$ cat config.mk
export PLATFORM = asap7
export DESIGN_NAME = el2_exu_div_noc_ctrl
export DESIGN_NICKNAME = d
export VERILOG_FILES = /design/src/rtl/el2_exu_div_noc_ctrl.sv
export SDC_FILE = /design/constraint.sdc
export NUM_CORES = 1
export LEC_CHECK = 0
export BUFFER_PORTS_ARGS = -buffer_cell BUFx2_ASAP7_75t_R
export CORE_UTILIZATION = 53
export CORNER = TC
export CTS_BUF_LIST = BUFx8_ASAP7_75t_R
export DETAILED_ROUTE_END_ITERATION = 16
export PLACE_DENSITY = 0.85
export SLEW_MARGIN = 20
export SYNTH_ARGS = -nofsm -noshare
export SYNTH_HDL_FRONTEND = slang
export SYNTH_SLANG_ARGS = --single-unit
$ cat constraint.sdc
# times in ps, capacitances in fF
create_clock -name clk -period 510 [get_ports clk]
set_input_delay 102 -clock clk [delete_from_list [all_inputs] [get_ports clk]]
set_output_delay 102 -clock clk [all_outputs]
set_load 0.5 [all_outputs]
$ cat src/rtl/el2_exu_div_noc_ctrl.sv
// el2_exu_div_noc_ctrl
// Sequences one remote divide at a time: latches the request, drives the
// serial sender (enable, then a one-cycle flush), waits for the tagged
// result packet and hands the result back to the EXU. Cancels, stale
// responses and a missing response (timeout) all return the block to IDLE.
module el2_exu_div_noc_ctrl #(
    parameter int TAG_W   = 4,
    parameter int TIMEOUT = 1023
) (
    input  logic             clk,
    input  logic             rst,
    input  logic             req_valid,
    input  logic [1:0]       req_ctl,
    input  logic [31:0]      req_dividend,
    input  logic [31:0]      req_divisor,
    input  logic             cancel,
    output logic             snd_enable,
    output logic             snd_flush,
    input  logic             snd_ack,
    output logic [1:0]       snd_ctl,
    output logic [31:0]      snd_dividend,
    output logic [31:0]      snd_divisor,
    output logic [TAG_W-1:0] snd_tag,
    input  logic             rsp_valid,
    input  logic [TAG_W-1:0] rsp_tag,
    input  logic [31:0]      rsp_data,
    output logic             busy,
    output logic             finish,
    output logic [31:0]      result,
    output logic             timeout_err
);

    typedef enum logic [1:0] {
        IDLE  = 2'd0,
        SEND  = 2'd1,
        FLUSH = 2'd2,
        WAIT  = 2'd3
    } state_t;

    // Last WAIT cycle count before the request is abandoned.
    localparam logic [15:0] TIMER_LAST = 16'(TIMEOUT - 1);

    state_t            state_q, state_d;
    logic [TAG_W-1:0]  tag_q, tag_d;
    logic [15:0]       timer_q, timer_d;
    logic              abort_q, abort_d;
    logic [1:0]        ctl_q, ctl_d;
    logic [31:0]       dividend_q, dividend_d;
    logic [31:0]       divisor_q, divisor_d;
    logic [31:0]       result_q, result_d;
    logic              finish_q, finish_d;
    logic              timeout_err_q, timeout_err_d;

    // Next-state and datapath decisions; cancel beats a matching response,
    // and a match beats the timeout on the last WAIT cycle.
    always_comb begin
        state_d       = state_q;
        tag_d         = tag_q;
        timer_d       = timer_q;
        abort_d       = abort_q;
        ctl_d         = ctl_q;
        dividend_d    = dividend_q;
        divisor_d     = divisor_q;
        result_d      = result_q;
        finish_d      = 1'b0;
        timeout_err_d = 1'b0;
        case (state_q)
            IDLE: begin
                if (req_valid && !cancel) begin
                    ctl_d      = req_ctl;
                    dividend_d = req_dividend;
                    divisor_d  = req_divisor;
                    tag_d      = tag_q + TAG_W'(1);
                    state_d    = SEND;
                end
            end
            SEND: begin
                if (snd_ack || cancel) begin
                    state_d = FLUSH;
                    abort_d = cancel;
                end
            end
            FLUSH: begin
                if (abort_q) begin
                    state_d = IDLE;
                    abort_d = 1'b0;
                end else begin
                    state_d = WAIT;
                    timer_d = 16'd0;
                end
            end
            WAIT: begin
                timer_d = timer_q + 16'd1;
                if (cancel) begin
                    state_d = IDLE;
                end else if (rsp_valid && (rsp_tag == tag_q)) begin
                    result_d = rsp_data;
                    finish_d = 1'b1;
                    state_d  = IDLE;
                end else if (timer_q == TIMER_LAST) begin
                    timeout_err_d = 1'b1;
                    state_d       = IDLE;
                end
            end
            default: state_d = IDLE;
        endcase
    end

    // State and output registers; reset drops everything immediately.
    always_ff @(posedge clk or posedge rst) begin
        if (rst) begin
            state_q       <= IDLE;
            tag_q         <= '0;
            timer_q       <= 16'd0;
            abort_q       <= 1'b0;
            ctl_q         <= 2'd0;
            dividend_q    <= 32'd0;
            divisor_q     <= 32'd0;
            result_q      <= 32'd0;
            finish_q      <= 1'b0;
            timeout_err_q <= 1'b0;
        end else begin
            state_q       <= state_d;
            tag_q         <= tag_d;
            timer_q       <= timer_d;
            abort_q       <= abort_d;
            ctl_q         <= ctl_d;
            dividend_q    <= dividend_d;
            divisor_q     <= divisor_d;
            result_q      <= result_d;
            finish_q      <= finish_d;
            timeout_err_q <= timeout_err_d;
        end
    end

    assign snd_enable   = (state_q == SEND);
    assign snd_flush    = (state_q == FLUSH);
    assign busy         = (state_q != IDLE);
    assign snd_ctl      = ctl_q;
    assign snd_dividend = dividend_q;
    assign snd_divisor  = divisor_q;
    assign snd_tag      = tag_q;
    assign result       = result_q;
    assign finish       = finish_q;
    assign timeout_err  = timeout_err_q;

endmodule

* Yosys cells after proc, flatten, opt, wreduce, memory -nomap -nowiden
Cells that the tools add are included.
Operators by class: $add $sub $neg 2, equality and inequality tests 9, muxes and demuxes 18, bitwise gates (word level) 1, reductions and logical operators 13
Operators with widths (number):
- $pmux 16 s2 | 1
- $add 16x1->16 const B | 1
- $eq 16x10->1 const B | 1
- $mux 16 | 1
- $mux 2 | 6
- $mux 1 | 8
- $pmux 2 s4 | 1
- $reduce_and 2->1 | 3
- $reduce_and 3->1 | 2
- $reduce_bool 2->1 | 3
- $add 4x1->4 const B | 1
- $eq 2x2->1 const B | 2
- $eq 4x4->1 | 1
- $ne 2x2->1 const B | 2
- $ne 4x4->1 const B | 1
- $eq 2x1->1 const B | 1
- $logic_and 1x1->1 | 2
- $logic_not 2->1 | 1
- $ne 2x1->1 const B | 1
- $pmux 1 s2 | 1
- $logic_not 1->1 | 1
- $logic_or 1x1->1 | 1
- $not 1->1 | 1
Word-level totals: register bits 123, bits of input ports 108, output and inout port bits 107

* Longest topological paths before layout
Gate-level depths: netlist (run 1).
word-level depth 5, gate-level depth with buffers 7

* Worst setup path before layout (run 1)
Ideal clock, no wire load.
path type input -> register, start input port rsp_tag[3], end register result_q[10] (netlist: result[10]), setup time 18.8 ps, arrival time 279.6 ps, slack 211.5 ps, cell stages on the path 5, cell sequence XNOR2x2 OR4x1 NOR3x1 BUFx2 OA21x2
Between the ends: word-level cells in the longest chain between the ends 3
Ends and longest elaborated chain:
- start: declaration | line 25 | input logic [TAG_W-1:0] rsp_tag,
- $eq 4x4->1 | line 96 | end else if (rsp_valid && (rsp_tag == tag_q)) begin
- $logic_and 1x1->1 | line 96
- $reduce_and 3->1 (no source line)
- end signal: assignment | line 130 | result_q <= result_d;
- end: declaration | line 50 | logic [31:0] result_q, result_d;
No other way between the ends. A chain may end at the register's enable or synchronous reset.

* Worst setup path after layout (run 1)
start register state_q[0], end output port snd_enable
Between the ends: word-level cells in the longest chain between the ends 1
Ends and longest elaborated chain:
- start: declaration | line 43 | state_t state_q, state_d;
- start signal: assignment | line 123 | state_q <= state_d;
- $eq 2x1->1 | line 136 | assign snd_enable = (state_q == SEND);
- end: declaration | line 17 | output logic snd_enable,
No other way between the ends.

==> impl_metrics.tcl, run 1 <==
set metrics [dict create \
    skew_ps 3.846 \
    synth_top_flop_cell "DFFASRHQNx1" \
    dpl.hpwl_um 1364 \
    synth.avg_cell_area_um2 0.1458 \
    ioPinCount 215 \
    hold_viol 0 \
    arrival_ps 260 \
    max_freq_mhz 2761 \
    period_share 0.7101 \
    drt_pass1_iterations 4 \
    gr-total-overflow 0 \
    dieArea_um2 213.7 \
    cts_tree "done" \
    yosysSeqAreaShare 0.5523 \
    cellLeakagePower_nw 76.98 \
    drc 0 \
    syn-cell-area_um2 84.42 \
    clock_path_buffers 2 \
    holdCritPathClass "in -> reg" \
    drt_wl_total_um 1834 \
    drive_gt1_frac 0.4109 \
    cp_max_fo 13 \
    clk_pin_slew_worst_paths_ps 15 \
    grt_pass1_vias 5952 \
    port_buffers 214 \
    gp_congestion 0.5777 \
    post-cts-setup-buffer-count 0 \
    fp.dieW_um 14.62 \
    endpoint_kind "output pin" \
    period_needed_ps 362.2 \
    postRouteAntennaNets 0 \
    die_h_um 14.62 \
    htree_levels 4 \
    rsz0062_at_grt "false" \
    syn2layout_area_growth_pct 31.02 \
    start_util 0.5402 \
    viasPerCell 6.299 \
    holdBufCountCts 0 \
    yosys_warnings 1 \
    drv_slew 0 \
    r2r_slack_ps 181 \
    postPlaceCellArea_um2 106.2 \
    grt_pass1_wl_um 2899 \
    ir_drop_v 0.003362 \
    drt_iter0_drc 211 \
    cp-start-kind "flop" \
    async_flop_share 1.000 \
    core_area_um2 156.3 \
    cts_resized 0 \
    synth.distinct_cells 30 \
    wl_per_cell_um 1.812 \
    clock_latency_ps 61 \
    stdcell_area_um2 110.6 \
    tightest_slew_ps 227.9 \
    drv_cap 0 \
    grt_max_degree 72 \
    crit_required_ps 408 \
    finalSetupTns_ps 0 \
    cts_buffers 17 \
    grtUsageTotal 0.1062 \
    critPathKind "reg -> out" \
    clkSinkCount 123 \
    finalSetupViolCount 0 \
    diodes 0 \
    cts_root_buf "BUFx8" \
    rows 46 \
    synth_seq_cells 123 \
    num_vias 6375 \
    power_density_mw_per_mm2 11580 \
    relSlewSlack 0.2879 \
    synthCells 579 \
    outcome "finished clean" \
    final_net_count 1017 \
]
synthesized netlist by cell type (3+ instances only):
library cell    n  area [um^2]
OA21x2        101        10.31
OAI21x1         7       0.8165
XNOR2x2         4       0.6415
AO21x1         12        1.050
OA211x2         5       0.5832
NOR3x1          3       0.4811
OR3x1          13        1.137
INVx1         124        5.424
DFFASRHQNx1   123        46.63
BUFx3          10       0.8748
AND2x2          7       0.6124
BUFx6f          3       0.4374
NAND2x1        74        6.474
AND5x1          3       0.3499
BUFx2          20        1.458
AND3x1          7       0.6124
OR4x1          39        3.980
OR2x2           4       0.3499
NOR2x1          6       0.5249
where the power goes:
group	leakage, nW	total (W)	switching [W]	internal [W]
Clock	5.76	0.000255	0.000105	0.000150
Sequential	21.2	0.000525	0.0000894	0.000436
Combinational	50.0	0.000501	0.000210	0.000291
Total	77.0	0.00128	0.000405	0.000877
state kept, by name, indices dropped and copies added (netlist names):
name and cells:
result 32, snd_tag 4, abort_q 1, snd_dividend 32
snd_divisor 32, state_q 2, finish 1, timer_q 16
timeout_err 1, snd_ctl 2
path summary, 6_finish.rpt:
check	end	from	cells past startpoint
worst min-delay path	snd_divisor[1]	req_divisor[1]	2
min in group asynchronous	snd_divisor[28]	rst	2
worst max-delay path	snd_enable	state_q[0]	3
worst min register to register	snd_dividend[3]	snd_dividend[3]	2
worst max register to register	timer_q[12]	state_q[0]	4
max in group asynchronous	snd_dividend[27]	rst	3
cells by family after synthesis:
family                    Yosys count  synth area share
buffers and inverters             157           0.09706
DFF                               123            0.5523
AOI/OAI and AO/OA                 133            0.1639
and+or+nand+nor                   161            0.1786
other                               1         0.0005181
xor gates and xnor gates            4          0.007599
area by class of cell:
class	instances	area [um^2]
sequential	123	46.63
fill	776	45.66
multi-input combinational	298	29.55
timing repair buffer	222	16.53
inverter	124	5.453
tie	123	5.380
clock buffer	22	3.849
tap	92	2.683
clock inverter	8	0.5249
cells in the final DEF, fill, tap and decap left out:
master and n:
TIEHIx1 123, OR2x4 1, OR4x1 39, OA211x2 5
NAND2x1 74, AND5x1 3, OR2x2 4, INVx4 1
NOR2x1 6, BUFx2 214, AND4x1 2, BUFx8 22
AOI21x1 1, OR4x2 1, OR5x1 1, AO21x2 2
XNOR2x2 4, NOR3x1 3, AND3x1 7, AO211x2 1
INVx3 4, BUFx3 5, OAI21x1 7, INVx1 124
DFFASRHQNx1 123, AO22x1 2, OA21x2 101, AND2x2 7
OR3x1 13, BUFx6f 2, AO21x1 12, BUFx10 1
AO32x1 1, OAI22x1 1, INVx2 3
metal layers:
| metal | global-route usage | wire, um | up-vias |
|---|---|---|---|
| M2 | 0.2427 | 626 | 3330 |
| M6 | 0 | 0 | 0 |
| M3 | 0.1902 | 829 | 529 |
| M1 | - | - | 2388 |
| M7 | 0 | 0 | - |
| M5 | 0.05043 | 125 | 0 |
| M4 | 0.04616 | 252 | 128 |
critical path: stages, from the launching register on:
cell and delay (ps):
DFFASRHQNx1 100, INVx1 42, AND2x2 35, BUFx2 20
per-stage QoR:
| step | hold slack [ps] | worst slack, ps | std cells | util | power (W) |
|---|---|---|---|---|---|
| after floorplan | 68.96 | 77.63 | 701 | - | 0.0008587 |
| after global placement | 69.93 | 169.9 | 982 | 0.6798 | 0.001023 |
| after detailed placement | 70.49 | 167.0 | 982 | 0.6798 | 0.001031 |
| after CTS | 61.68 | 146.9 | 1012 | 0.7078 | 0.001287 |
| after global routing | 60.05 | 136.7 | 1012 | 0.7078 | 0.001328 |
| final | 63.45 | 147.8 | 1012 | 0.7078 | 0.001281 |
Note: power is estimated with default switching activity, not from simulation.
==> run 2: changes to the inputs <==
==> constraint.sdc (replaced) <==
# times in ps, capacitances in fF
create_clock -name clk -period 370 [get_ports clk]
set_input_delay 74 -clock clk [delete_from_list [all_inputs] [get_ports clk]]
set_output_delay 74 -clock clk [all_outputs]
set_load 0.5 [all_outputs]
==> impl_metrics.tcl, run 2 (synthesis results as in run 1) <==
set metrics [dict create \
    intPower_w 0.001227 \
    holdCritPathClass "in -> async" \
    cts_tree "done" \
    final_net_count 1018 \
    drt_iter0_drc 214 \
    fp.dieW_um 14.62 \
    power_switching_w 0.0005588 \
    post-cts-setup-buffer-count 0 \
    grt_pass1_wl_um 2896 \
    dieArea_um2 213.7 \
    rows 46 \
    period_needed_ps 339.5 \
    htree_levels 4 \
    cellLeakagePower_nw 77.80 \
    dp.cells 983 \
    syn2layout_area_growth_pct 31.62 \
    rsz0062_at_grt "false" \
    arrival_ps 381 \
    cts_root_buf "BUFx8" \
    drt_wl_total_um 1831 \
    clock_latency_ps 61 \
    period_share 0.9177 \
    total_power_w 0.001786 \
    viasPerCell 6.291 \
    p_comb_frac 0.389 \
    max_freq_mhz 2945 \
    dpl.hpwl_um 1356 \
    switching_share 0.3129 \
    crit_required_ps 412 \
    drive_gt1_frac 0.4117 \
    ioPinCount 215 \
    power_density_mw_per_mm2 16070 \
    port_buffers 214 \
    drt_pass1_iterations 6 \
    start_util 0.5402 \
    drv_cap 0 \
    skew_ps 4.167 \
    endpoint_kind "flop" \
    critPathKind "reg -> reg" \
    outcome "finished clean" \
    holdBufCountCts 0 \
    grt_max_degree 99 \
    final_common_cell "BUFx2" \
    power_frac_seq 0.404 \
    gr-total-overflow 0 \
    finalSetupViolCount 0 \
    cts_buffers 17 \
    cp_max_fo 98 \
    gp_congestion 0.5775 \
    num_vias 6385 \
    wl_per_cell_um 1.804 \
    cp-start-kind "flop" \
    core_area_um2 156.3 \
    hold_viol 0 \
    clock_path_buffers 2 \
    ir_drop_v 0.004408 \
    drv_slew 0 \
    grtUsageTotal 0.1061 \
    diodes 0 \
    clkSinkCount 123 \
    tightest_slew_ps 187.3 \
    clk_pin_slew_worst_paths_ps 15 \
    die_h_um 14.62 \
    relSlewSlack 0.4148 \
    drc 0 \
    layout_common_cells "214 x BUFx2, 125 x INVx1, 123 x DFFASRHQNx1, 123 x TIEHIx1, 101 x OA21x2" \
    grt_pass1_vias 5774 \
    postRouteAntennaNets 0 \
    clock_power_share 0.207 \
    cts_resized 0 \
    fin_cells 1015 \
    finalSetupTns_ps 0 \
]
==> run 2: cell count changes in the layout (fill, tap and decap cells not counted), sizes merged <==
cell	delta
BUF	+3
==> run 2: worst max-delay path, stage by stage, from the launching register on <==
cell,delay (ps)
DFFASRHQNx1,99
NAND2x1,22
OR3x1,41
BUFx10,36
NAND2x1,38
OA21x2,27
==> run 2: power groups by stage <==
stage	Combinational (W)	Sequential [W]	Clock, W
after detailed placement	0.000694	0.000729	0
after floorplan	0.000477	0.000705	0
final	0.000694	0.000722	0.000370
after global placement	0.000688	0.000726	0
after global routing	0.000733	0.000732	0.000387
after CTS	0.000697	0.000722	0.000372
==> run 2: area by class of cell <==
| class | count | area [um^2] |
|---|---|---|
| inverter | 124 | 5.453 |
| clock inverter | 8 | 0.4811 |
| multi-input combinational | 298 | 29.55 |
| tap | 92 | 2.683 |
| timing repair buffer | 223 | 16.74 |
| fill | 792 | 45.15 |
| sequential | 123 | 46.63 |
| clock buffer | 24 | 4.199 |
| tie | 123 | 5.380 |
==> run 2: final timing paths <==
| path | start | endpoint | slack (ps) | depth (start not counted) |
|---|---|---|---|---|
| max in group asynchronous | rst | snd_divisor[22] | 225 | 3 |
| min reg2reg | snd_divisor[26] | snd_divisor[26] | 70 | 2 |
| min | rst | snd_divisor[15] | 33 | 2 |
| max | state_q[0] | snd_divisor[4] | 30 | 5 |
| max reg2reg | state_q[0] | snd_divisor[4] | 30 | 5 |
| min in group clk | req_dividend[20] | snd_dividend[20] | 35 | 2 |
==> run 2: routing by layer <==
| metal | wire, um | vias up | track usage |
|---|---|---|---|
| M2 | 591 | 3370 | 0.2304 |
| M6 | 0 | 0 | 0 |
| M5 | 124 | 0 | 0.04752 |
| M4 | 264 | 132 | 0.05267 |
| M1 | - | 2392 | - |
| M3 | 850 | 491 | 0.1965 |
| M7 | 0 | - | 0 |
==> run 2: metrics by stage <==
stage	area, um^2	utilization	setup WS (ps)	hold WS (ps)
2_1_floorplan	89.77	-	98.11	68.96
3_3_place_gp	106.4	0.6811	75.98	69.94
3_5_place_dp	106.4	0.6811	71.05	70.23
4_1_cts	111.1	0.7110	37.46	33.99
5_1_grt	111.1	0.7110	26.70	31.32
6_report	111.1	0.7110	30.46	33.25
